==> config.mk <==
export PLATFORM = ihp-sg13g2
export DESIGN_NAME = mem_bus_initiator
export DESIGN_NICKNAME = d
export VERILOG_FILES = /design/src/rtl/mem_bus_initiator.sv
export SDC_FILE = /design/constraint.sdc
export NUM_CORES = 1
export LEC_CHECK = 0
export ABC_AREA = 1
export BUFFER_PORTS_ARGS = -buffer_cell sg13g2_buf_2
export CAP_MARGIN = 25
export CORE_MARGIN = 24
export CORE_UTILIZATION = 40
export CTS_CLUSTER_SIZE = 5
export DETAILED_ROUTE_END_ITERATION = 10
export GPL_ROUTABILITY_DRIVEN = 0
export GPL_TIMING_DRIVEN = 1
export PLACE_DENSITY = 0.66
export SLEW_MARGIN = 20
export SYNTH_ARGS = -nofsm -noshare
export SYNTH_HDL_FRONTEND = slang
export SYNTH_SLANG_ARGS = --single-unit
==> constraint.sdc <==
create_clock -name clk -period 2.13 [get_ports clk]
set_input_delay 0.3195 -clock clk [delete_from_list [all_inputs] [get_ports clk]]
set_output_delay 0.3195 -clock clk [all_outputs]
set_load 0.05 [all_outputs]
==> src/rtl/mem_bus_initiator.sv <==
// rtl/mem_bus_initiator.sv - tagged memory bus initiator with load tag table
// Optional sticky protocol checker built when MEM_BUS_ERR_CHECK_EN is defined.
module mem_bus_initiator #(
  parameter int MAX_OUTSTANDING = 4,
  parameter int ID_W = 4
) (
  input  logic            clk,
  input  logic            reset,
  input  logic            req_valid,
  output logic            req_ready,
  input  logic            req_store,
  input  logic [31:0]     req_addr,
  input  logic [63:0]     req_data,
  input  logic [ID_W-1:0] req_id,
  output logic [1:0]      proc2mem_command,
  output logic [31:0]     proc2mem_addr,
  output logic [63:0]     proc2mem_data,
  input  logic [3:0]      mem2proc_response,
  input  logic [63:0]     mem2proc_data,
  input  logic [3:0]      mem2proc_tag,
  output logic            rsp_valid,
  output logic [63:0]     rsp_data,
  output logic [ID_W-1:0] rsp_id,
  output logic [3:0]      outstanding,
  output logic            err
);

  localparam logic [3:0] MAX_CNT   = 4'(MAX_OUTSTANDING);
  localparam logic [1:0] BUS_NONE  = 2'd0;
  localparam logic [1:0] BUS_LOAD  = 2'd1;
  localparam logic [1:0] BUS_STORE = 2'd2;

  typedef enum logic {IDLE, ISSUE} state_t;

  state_t                     state;
  logic                       issue_store;
  logic [ID_W-1:0]            issue_id;
  logic [MAX_OUTSTANDING-1:0] ent_valid;
  logic [3:0]                 ent_tag [MAX_OUTSTANDING];
  logic [ID_W-1:0]            ent_id  [MAX_OUTSTANDING];

  logic                       accepted;
  logic                       take_req;
  logic                       alloc_do;
  logic                       free_do;
  logic [MAX_OUTSTANDING-1:0] alloc_oh;
  logic [MAX_OUTSTANDING-1:0] free_oh;
  logic [ID_W-1:0]            free_id;

  // Both searches scan downward so the lowest matching index wins; they only
  // look at entries as they stand at the start of the cycle.
  always_comb begin
    accepted  = (state == ISSUE) && (mem2proc_response != 4'd0);
    req_ready = ((state == IDLE) || accepted) && (outstanding < MAX_CNT);
    take_req  = req_valid && req_ready;
    alloc_oh  = '0;
    free_oh   = '0;
    free_id   = '0;
    for (int i = MAX_OUTSTANDING - 1; i >= 0; i--) begin
      if (!ent_valid[i]) begin
        alloc_oh    = '0;
        alloc_oh[i] = 1'b1;
      end
      if (ent_valid[i] && (mem2proc_tag != 4'd0) && (ent_tag[i] == mem2proc_tag)) begin
        free_oh    = '0;
        free_oh[i] = 1'b1;
        free_id    = ent_id[i];
      end
    end
    alloc_do = accepted && !issue_store && (alloc_oh != '0);
    free_do  = (free_oh != '0);
  end

  always_ff @(posedge clk) begin
    if (reset) begin
      state            <= IDLE;
      proc2mem_command <= BUS_NONE;
      proc2mem_addr    <= '0;
      proc2mem_data    <= '0;
      issue_store      <= 1'b0;
      issue_id         <= '0;
      ent_valid        <= '0;
      rsp_valid        <= 1'b0;
      rsp_data         <= '0;
      rsp_id           <= '0;
      outstanding      <= '0;
    end else begin
      if (take_req) begin
        state            <= ISSUE;
        proc2mem_command <= req_store ? BUS_STORE : BUS_LOAD;
        proc2mem_addr    <= req_addr;
        proc2mem_data    <= req_data;
        issue_store      <= req_store;
        issue_id         <= req_id;
      end else if (accepted) begin
        state            <= IDLE;
        proc2mem_command <= BUS_NONE;
      end

      for (int i = 0; i < MAX_OUTSTANDING; i++) begin
        if (alloc_do && alloc_oh[i]) begin
          ent_valid[i] <= 1'b1;
          ent_tag[i]   <= mem2proc_response;
          ent_id[i]    <= issue_id;
        end else if (free_oh[i]) begin
          ent_valid[i] <= 1'b0;
        end
      end

      rsp_valid <= free_do;
      if (free_do) begin
        rsp_data <= mem2proc_data;
        rsp_id   <= free_id;
      end

      if (alloc_do && !free_do) begin
        outstanding <= outstanding + 4'd1;
      end else if (free_do && !alloc_do) begin
        outstanding <= outstanding - 4'd1;
      end
    end
  end

`ifdef MEM_BUS_ERR_CHECK_EN
  logic err_q;
  logic dup_tag;

  always_comb begin
    dup_tag = 1'b0;
    for (int i = 0; i < MAX_OUTSTANDING; i++) begin
      if (ent_valid[i] && (ent_tag[i] == mem2proc_response)) dup_tag = 1'b1;
    end
  end

  always_ff @(posedge clk) begin
    if (reset) begin
      err_q <= 1'b0;
    end else if (((mem2proc_tag != 4'd0) && !free_do) ||
                 (accepted && !issue_store && dup_tag) ||
                 ((state == IDLE) && (mem2proc_response != 4'd0))) begin
      err_q <= 1'b1;
    end
  end

  assign err = err_q;
`else
  assign err = 1'b0;
`endif

endmodule

==> impl_metrics.toml, run 1 <==
[status]
run_status = "complete, no violations"

[synth]
syn_area_um2 = 16800
syn-mean-instance-area_um2 = 16.7
synth.top_cells.by_count = "213 x sg13g2_dfrbpq_1, 206 x sg13g2_o21ai_1, 199 x sg13g2_inv_1"
ff_latch_count_synth = 213
synth_largest_area_cell = "sg13g2_dfrbpq_1"
seq_area_frac_synth_pct = 62.1
number_of_instances_in_the_synthesized_netlist = 1005
area_contributors_post_synth = "sg13g2_dfrbpq_1 62%, sg13g2_o21ai_1 11%, sg13g2_a21oi_1 9.6%"
synth_top_area_share_pct = 62.1
ys_warn_count = 1
most_common_flop_cell_mapped_by_yosys = "sg13g2_dfrbpq_1"
synth.most_common_cell = "sg13g2_dfrbpq_1"
synthDistinctLibCells = 25

[routing]
drt-total-wl_mm = 42.0
wl_per_cell_um = 25.4
drt_iter0_drc = 275
remaining_drc_errors = 0
drt-pass1-iter-count = 4
detail-route-antenna-nets = 0
num_vias = 8196
routed_via_density = 4.94

[final_layout]
area_delta_synth_final_pct = 43.8
count_of_antenna_diodes_in_the_layout = 0
nFillCells = 2198
proportion_of_layout_cells_with_a_drive_suffix_above_1_pct = 25.9
fin_nets = 1830

[sta]
layout_worst_path_cycle_share_pct = 78.2
setup_tns_ps = 0
setup_viol_count_final = 0
max_freq_mhz = 600
fanout_violations = 0
max_slew.worst_pin.slew_ps = 327
slew_viol_final = 0
hold_ws_ps = 214
clock_skew_ps = 8.75
clock_period_minus_final_worst_setup_slack_ps = 1670
unrepaired_setup_endpoints_after_global_routing = "false"
finalHoldViolations = 0
slew_headroom_pct = 87.0

[global_routing]
grt_max_degree = 9
grt_first_pass_wirelength_mm = 62.6
gr_overflow_total = 0
grt.total_usage_pct = 8.56
antenna_violations_before_repair = 0
grt_pass1_vias = 8765

[die]
chipHeight_um = 253
row_count = 53
die_w_um = 253
tapcell_cnt = 0
effective_utilization_at_floorplan_pct = 40.9
core-area_um2 = 41100
dieArea_um2 = 64000
pin_count = 349

[setup_path]
cpMaxStageDelayCell = "sg13g2_nor3_2"
timing.critical_path.slowest_cell_delay_ps = 220
cell_by_cell_listing_of_the_critical_path = "inv_1 > o21ai_1 > nor2_1 > nand2_2 > nand2_2 > nor3_2 > buf_8 > buf_8 > buf_1 > buf_1 > a221oi_1 > nor2_1"
data_required_time_of_the_critical_path_ps = 2310
critPathMaxFanout = 8
crit_path_start_kind = "flop"
cp.arrival_ps = 1850
setup.worst_path.class = "reg2reg"
type_of_element_capturing_the_critical_path = "flop"
setup.reg_to_reg.worst_slack_ps = 460

[clock_tree]
number_of_gates_resized_after_cts = 0
cts_max_path_buffers = 3
clk_pin_slew_worst_paths_ps = 20
cts_num_sinks = 213
postCtsSetupRepairBufs = 0
clock_latency_ps = 310
clock-root-buffer = "sg13g2_buf_8"
holdBufCountCts = 0
clock_tree_from_tritoncts = "done"
cts.htree.levels = 3
cts-buffers-inserted = 52

[worst_hold_path]
worst_hold_path_type = "in2reg"

[run]
max-cap-violations = 0

[pwr]
power_density_nw_per_um2 = 492
power.static_leakage_nw = 1220
power.ir.vdd_worst_uv = 7410

[placed_design]
hpwl_mm = 34.8
io_buffer_count = 347
[final timing paths]
kind	to	cells past startpoint	start
max	rsp_id[2]	12	ent_tag[0][1]
min	proc2mem_data[34]	3	req_data[34]
max reg2reg	rsp_id[2]	12	ent_tag[0][1]
min reg2reg	proc2mem_addr[1]	2	proc2mem_addr[1]
[kinds of logic (layout without fill, tap and decap cells)]
group | Yosys count | after routing | share of synthesized area [%]
simple gates | 125 | 125 | 5.95
other cells | 2 | 214 | 0.0864
compound gates | 392 | 392 | 21.3
buf+inv | 268 | 709 | 10.1
flops | 213 | 213 | 62.1
xor+xnor | 5 | 5 | 0.432
[stage by stage]
step | instance area [um^2] | util (%) | cells | power (W) | setup slack [ps]
6_report | 24200 | 58.8 | 1658 | 0.0119 | 465
3_3_place_gp | 21800 | 53.0 | 1599 | 0.00691 | 285
3_5_place_dp | 21800 | 53.0 | 1600 | 0.00693 | 181
5_1_grt | 24200 | 58.8 | 1658 | 0.0122 | 272
2_1_floorplan | 18300 | - | 1217 | 0.00652 | 541
4_1_cts | 24200 | 58.8 | 1658 | 0.0120 | 408
[where the power goes]
group | total (W) | switching (W) | internal (W)
logic | 0.00105 | 0.000722 | 0.000332
clock network | 0.00499 | 0.00143 | 0.00356
registers | 0.00585 | 0.0000937 | 0.00575
total | 0.0119 | 0.00225 | 0.00964
[state kept, by name, indices dropped and copies added (netlist names), 2 cells and up]
| signal | flops |
|---|---|
| proc2mem_data | 64 |
| rsp_data | 64 |
| proc2mem_addr | 32 |
| ent_id | 16 |
| ent_tag | 16 |
| ent_valid | 4 |
| issue_id | 4 |
| outstanding | 4 |
| rsp_id | 4 |
| proc2mem_command | 2 |
[cells in the final DEF (no fill, tap or decap)]
cell / count
sg13g2_a21oi_1: 177
sg13g2_buf_1: 88
sg13g2_dfrbpq_1: 213
sg13g2_inv_1: 199
sg13g2_tiehi: 213
sg13g2_a22oi_1: 5
sg13g2_xnor2_1: 4
sg13g2_nor3_1: 5
sg13g2_buf_2: 357
sg13g2_nand2b_1: 4
sg13g2_nor3_2: 1
sg13g2_nand3b_1: 1
sg13g2_buf_16: 48
sg13g2_buf_8: 15
sg13g2_nand4_1: 3
sg13g2_buf_4: 1
sg13g2_nor2_2: 2
sg13g2_xor2_1: 1
sg13g2_nand2_1: 68
sg13g2_tielo: 1
sg13g2_nor2b_1: 2
sg13g2_nor2_1: 21
sg13g2_o21ai_1: 206
sg13g2_nand2_2: 4
sg13g2_a221oi_1: 4
sg13g2_inv_2: 1
sg13g2_nand3_1: 14
[routing by layer]
| metal | vias to the layer above | routed length, um | track usage (%) |
|---|---|---|---|
| Metal4 | 0 | 444 | 0.0202 |
| Metal2 | 3592 | 19300 | 18.3 |
| Metal5 | - | 0 | 0 |
| Metal1 | 4524 | - | - |
| Metal3 | 80 | 22300 | 16.1 |
[layout make-up]
cell class | count | area, um^2 | area share (%)
sequential | 213 | 10400 | 43.2
inverter | 199 | 1080 | 4.48
clock buffer | 57 | 2390 | 9.89
timing repair buffer | 452 | 4030 | 16.7
multi-input combinational | 522 | 4660 | 19.3
clock inverter | 1 | 7.26 | 0.0300
tie | 214 | 1550 | 6.43
[critical path: cells and delay by family, from the launching register on]
kind	cells	cell delay [ps]
flip-flops	1	190
buffers and inverters	5	630
AND/OR/NAND/NOR	5	480
AO/OA/AOI/OAI	2	230
Power figures use the tool's default switching activity.
==> run 2, diff against run 1 <==
clock period = 1.71 ns   (was 2.13 ns; I/O delays follow)
==> run 2 against run 1 <==
  * Die area stayed put
  * Sequential cell count is the same
  * Power rose by 25%
  * Clock skew down 4.3 ps
  * Critical path depth did not move
  * Non-clock buffer count is 21 higher
  * Critical endpoint is now rsp_data[14]
  * Largest power group unchanged
==> impl_metrics.toml, run 2 (same netlist as run 1, synthesis figures left out) <==
[final_layout]
count_of_antenna_diodes_in_the_layout = 0
post_layout_nonfiller_instances = 1679
largest_registers = "proc2mem_data: 64 flops, rsp_data: 64 flops, proc2mem_addr: 32 flops"
proportion_of_layout_cells_with_a_drive_suffix_above_1_pct = 26.7
final_common_cell = "sg13g2_buf_2"
area_delta_synth_final_pct = 45.8
nFillCells = 2172
fin_nets = 1851
mostFrequentLayoutCells = "367 x sg13g2_buf_2, 213 x sg13g2_dfrbpq_1, 213 x sg13g2_tiehi"

[sta]
postLayoutSetupSlackWorst_ps = 264
clock_skew_ps = 4.43
max_slew.worst_pin.slew_ps = 330
finalHoldViolations = 0
setup_viol_count_final = 0
clock_period_minus_final_worst_setup_slack_ps = 1450
unrepaired_setup_endpoints_after_global_routing = "false"
slew_viol_final = 0
fanout_violations = 0
slew_headroom_pct = 86.8
layout_worst_path_cycle_share_pct = 84.6
hold_ws_ps = 151
max_freq_mhz = 691

[setup_path]
data_required_time_of_the_critical_path_ps = 1890
cell_by_cell_listing_of_the_critical_path = "inv_1 > nand2_1 > nand2_1 > nor2_1 > nand3_1 > nand2_2 > nor3_2 > buf_8 > buf_2 > buf_1 > buf_1 > a21oi_1"
timing.critical_path.slowest_cell_delay_ps = 190
setup.worst_path.class = "reg2reg"
cpMaxStageDelayCell = "sg13g2_dfrbpq_1"
crit_path_start_kind = "flop"
type_of_element_capturing_the_critical_path = "flop"
cp.arrival_ps = 1620
path_buf_inv = 5
critPathMaxFanout = 8
timing.critical_path.max_delay_family = "buffers and inverters"

[global_routing]
grt_first_pass_wirelength_mm = 61.9
gr_overflow_total = 0
grt_pass1_vias = 8826
grt_max_degree = 9
grt.total_usage_pct = 8.43
antenna_violations_before_repair = 0

[clock_tree]
postCtsSetupRepairBufs = 0
holdBufCountCts = 0
cts.htree.levels = 3
cts-buffers-inserted = 52
number_of_gates_resized_after_cts = 0
clk_pin_slew_worst_paths_ps = 20
cts_num_sinks = 213
clock-root-buffer = "sg13g2_buf_8"
clock_tree_from_tritoncts = "done"
cts_max_path_buffers = 3
clock_latency_ps = 310

[placed_design]
io_buffer_count = 347
hpwl_mm = 34.5
placedCellCount = 1621
pre_cts_slack_ps = -72.3

[routing]
routed_via_density = 4.91
num_vias = 8250
wl_per_cell_um = 24.9
drt-total-wl_mm = 41.8
detail-route-antenna-nets = 0
drt-pass1-iter-count = 4
remaining_drc_errors = 0
drt_iter0_drc = 318

[die]
chipHeight_um = 253
core-area_um2 = 41100
tapcell_cnt = 0
effective_utilization_at_floorplan_pct = 40.9
die_w_um = 253
row_count = 53
dieArea_um2 = 64000
pin_count = 349

[pwr]
power.ir.vdd_worst_uv = 7180
power.static_leakage_nw = 1210
power_density_nw_per_um2 = 606

[status]
run_status = "complete, no violations"

[worst_hold_path]
worst_hold_path_type = "in2reg"

[run]
max-cap-violations = 0
## run 2: changes by cell type in the layout (fill, tap and decap cells not counted), sizes merged
| cell | previous run | this run |
|---|---|---|
| buf | 509 | 530 |
## run 2: tightest hold or removal path, stage by stage
cell	delay, ps
sg13g2_buf_2	60
sg13g2_o21ai_1	80
sg13g2_a21oi_1	30
## run 2: per-layer routing
layer | track usage, % | wire [um] | vias up
Metal1 | - | - | 4565
Metal2 | 18.0 | 19600 | 3616
Metal3 | 15.9 | 21800 | 67
Metal4 | 0 | 243 | 2
Metal5 | 0 | 73 | -
## run 2: worst paths after layout
kind / start / end / slack (ps) / cells past startpoint
worst max-delay path: ent_tag[1][1] / rsp_data[14] / 260 / 12
worst min register to register: proc2mem_addr[1] / proc2mem_addr[1] / 280 / 2
worst min-delay path: mem2proc_data[30] / rsp_data[30] / 150 / 3
worst max register to register: ent_tag[1][1] / rsp_data[14] / 260 / 12
## run 2: final cells by class
type / count / area, um^2 / area share [%]
Clock buffer: 57 / 2390 / 9.76
Clock inverter: 1 / 7.26 / 0.0296
Inverter: 199 / 1080 / 4.42
Multi-Input combinational cell: 522 / 4660 / 19.0
Sequential cell: 213 / 10400 / 42.6
Tie cell: 214 / 1550 / 6.34
Timing Repair Buffer: 473 / 4370 / 17.8
## run 2: where the power goes
| group | switching, W | total [W] | internal [W] |
|---|---|---|---|
| logic | 0.000899 | 0.00135 | 0.000455 |
| clock network | 0.00178 | 0.00621 | 0.00443 |
| registers | 0.000115 | 0.00728 | 0.00717 |
| total | 0.00279 | 0.0148 | 0.0121 |
## run 2: through the flow
step                      total power [W]  TNS [ps]  instance area [um^2]  util (%)
after detailed placement          0.00868      -629                 22100      53.8
final                              0.0148         0                 24500      59.7
after floorplan                   0.00812         0                 18300         -
after global placement            0.00865         0                 22100      53.8
after CTS                          0.0149         0                 24500      59.7
after global routing               0.0153         0                 24500      59.7
==> run 3, diff against run 2 <==
PLACE_DENSITY = 0.68   (was 0.66)
clock period = 1.3 ns   (was 1.71 ns; I/O delays follow)
==> run 3 against run 2 <==
  * The flow now finishes with violations (setup timing)
  * Core utilization is 3.3 points higher
  * Final area is 5.6% higher
  * Sequential cell count stayed put
  * Critical path type unchanged
  * Global-route usage is 0.20 points higher
==> impl_metrics.toml, run 3 (same netlist as run 1, synthesis figures left out) <==
[final_layout]
largest_registers = "proc2mem_data: 64 flops, rsp_data: 64 flops, proc2mem_addr: 32 flops"
count_of_antenna_diodes_in_the_layout = 0
final_common_cell = "sg13g2_buf_2"
register_area_um2 = 10400
finalCoreUtilization_pct = 63.0
proportion_of_layout_cells_with_a_drive_suffix_above_1_pct = 30.2
fin_area_um2 = 25900
post_layout_nonfiller_instances = 1732
nFillCells = 2103
mostFrequentLayoutCells = "372 x sg13g2_buf_2, 213 x sg13g2_tiehi, 208 x sg13g2_dfrbpq_1"
area_of_combinational_cells_with_multiple_inputs_um2 = 4730
area_delta_synth_final_pct = 53.9
fin_nets = 1904

[routing]
routed_via_density = 4.86
drt-pass1-iter-count = 4
drt-total-wl_mm = 43.3
drt_iter0_drc = 379
remaining_drc_errors = 0
detail-route-antenna-nets = 0
wl_per_cell_um = 25.0
num_vias = 8425

[global_routing]
grtUsagemetal2_pct = 18.9
grt_max_degree = 9
use_metal4_pct = 0
grt_use_metal3_pct = 15.9
gr_overflow_total = 0
antenna_violations_before_repair = 0
grt_first_pass_wirelength_mm = 63.4
global_routing_s_busiest_layer = "Metal2"
grt_pass1_vias = 8927
grt.total_usage_pct = 8.63

[setup_path]
worstSetupPathDepth = 12
cpMaxStageDelayCell = "sg13g2_dfrbpq_1"
setup.reg_to_reg.worst_slack_ps = -80
worst_setup_path_startpoint = "ent_tag[0][1]"
timing.critical_path.max_delay_family = "simple AND/OR/NAND/NOR gates"
worst-r2r-cell-count = 12
critPathMaxFanout = 6
crit_path_start_kind = "flop"
setup.worst_path.class = "reg2reg"
critical_path.reg2reg.endpoint = "outstanding[1]"
path_buf_inv = 3
cell_by_cell_listing_of_the_critical_path = "inv_1 > o21ai_1 > nor2_2 > nand2_2 > nand2_2 > nor3_2 > buf_2 > nand3_1 > buf_2 > nand3_1 > nand3b_1 > a21oi_1"
data_required_time_of_the_critical_path_ps = 1480
cp.arrival_ps = 1560
timing.critical_path.slowest_cell_delay_ps = 170
type_of_element_capturing_the_critical_path = "flop"
worst_r2r_startpoint = "ent_tag[0][1]"

[sta]
clock_skew_ps = 15.0
unrepaired_setup_endpoints_after_global_routing = "true"
setup_viol_count_final = 4
slew_headroom_pct = 92.4
setup_tns_ps = -190
fanout_violations = 0
postLayoutSetupSlackWorst_ps = -83.9
finalHoldViolations = 0
clock_period_minus_final_worst_setup_slack_ps = 1380
max_slew.worst_pin.slew_ps = 190
slew_viol_final = 0
layout_worst_path_cycle_share_pct = 106
max_freq_mhz = 723

[pwr]
power_density_nw_per_um2 = 763
seqPwrFrac_pct = 48.7
power.clock.fraction_pct = 41.4
net-switching-power_w = 0.00372
power.static_leakage_nw = 1150
power.ir.vdd_worst_uv = 20000
power.share.switching_pct = 18.9
share_comb_of_total_power_pct = 9.9
cell_internal_pwr_w = 0.0160
total_design_power_w = 0.0197

[status]
violations = "setup timing"
run_status = "finished with violations"

[placed_design]
hpwl_mm = 35.7
io_buffer_count = 347
placedCellCount = 1658
placed_cell_area_um2 = 22800

[clock_tree]
cts-buffers-inserted = 52
clock-root-buffer = "sg13g2_buf_8"
clock_latency_ps = 320
cts_max_path_buffers = 3
cts_num_sinks = 213
clock_tree_from_tritoncts = "done"
clk_pin_slew_worst_paths_ps = 20
holdBufCountCts = 0
cts.htree.levels = 3

[die]
chipHeight_um = 253
tapcell_cnt = 0
pin_count = 349
row_count = 53
core-area_um2 = 41100
effective_utilization_at_floorplan_pct = 40.9
dieArea_um2 = 64000
die_w_um = 253

[worst_hold_path]
worst_hold_path_type = "in2reg"
hold_depth = 2
hold_path_end = "outstanding[1]"
hp-start = "reset"

[run]
max-cap-violations = 0
## run 3: worst max-delay path by stage
| stage | to | slack, ps |
|---|---|---|
| after floorplan | outstanding[3] | -2 |
| after global placement | rsp_data[23] | -170 |
| after detailed placement | rsp_data[49] | -330 |
| after CTS | outstanding[1] | -40 |
| after global routing | outstanding[1] | -190 |
| final | outstanding[1] | -80 |
## run 3: final cells by class
class	count	share of cell area [%]
Sequential cell	213	40.4
Inverter	199	4.24
Tie cell	214	6.01
Clock buffer	57	9.24
Clock inverter	1	0.0281
Timing Repair Buffer	526	21.8
Multi-Input combinational cell	522	18.3
## run 3: repair_timing
| action | in CTS | in global routing |
|---|---|---|
| pin swaps | 6 | 23 |
| endpoints found under the setup margin | 51 | 69 |
| gates resized for setup | 9 | 70 |
| setup buffers | 5 | 17 |
## run 3: per-layer routing
layer	vias to the layer above	wire length [um]
Metal4	0	414
Metal3	75	22100
Metal5	-	0
Metal1	4670	-
Metal2	3680	20800
## run 3: through the flow
| step | hold slack, ps | worst slack (ps) |
|---|---|---|
| 5_1_grt | 57.0 | -189 |
| 3_3_place_gp | 273 | -173 |
| 3_5_place_dp | 278 | -331 |
| 6_report | 70.7 | -83.9 |
| 2_1_floorplan | 268 | -1.74 |
| 4_1_cts | 52.1 | -44.1 |
## run 3: power groups by stage
stage               registers (W)  clock network [W]  logic (W)
detailed placement        0.00965                  0    0.00187
global route              0.00963            0.00853    0.00211
finish                    0.00960            0.00816    0.00196
floorplan                  0.0101                  0   0.000591
global placement          0.00963                  0    0.00184
CTS                       0.00959            0.00825    0.00188
## run 3: worst reg2reg max path, delay by kind of cell, from the launching register on
kind,cells,stage delay [ps]
buffers and inverters,3,300
AOI/OAI and AO/OA,2,190
DFF,1,170
and+or+nand+nor,7,580
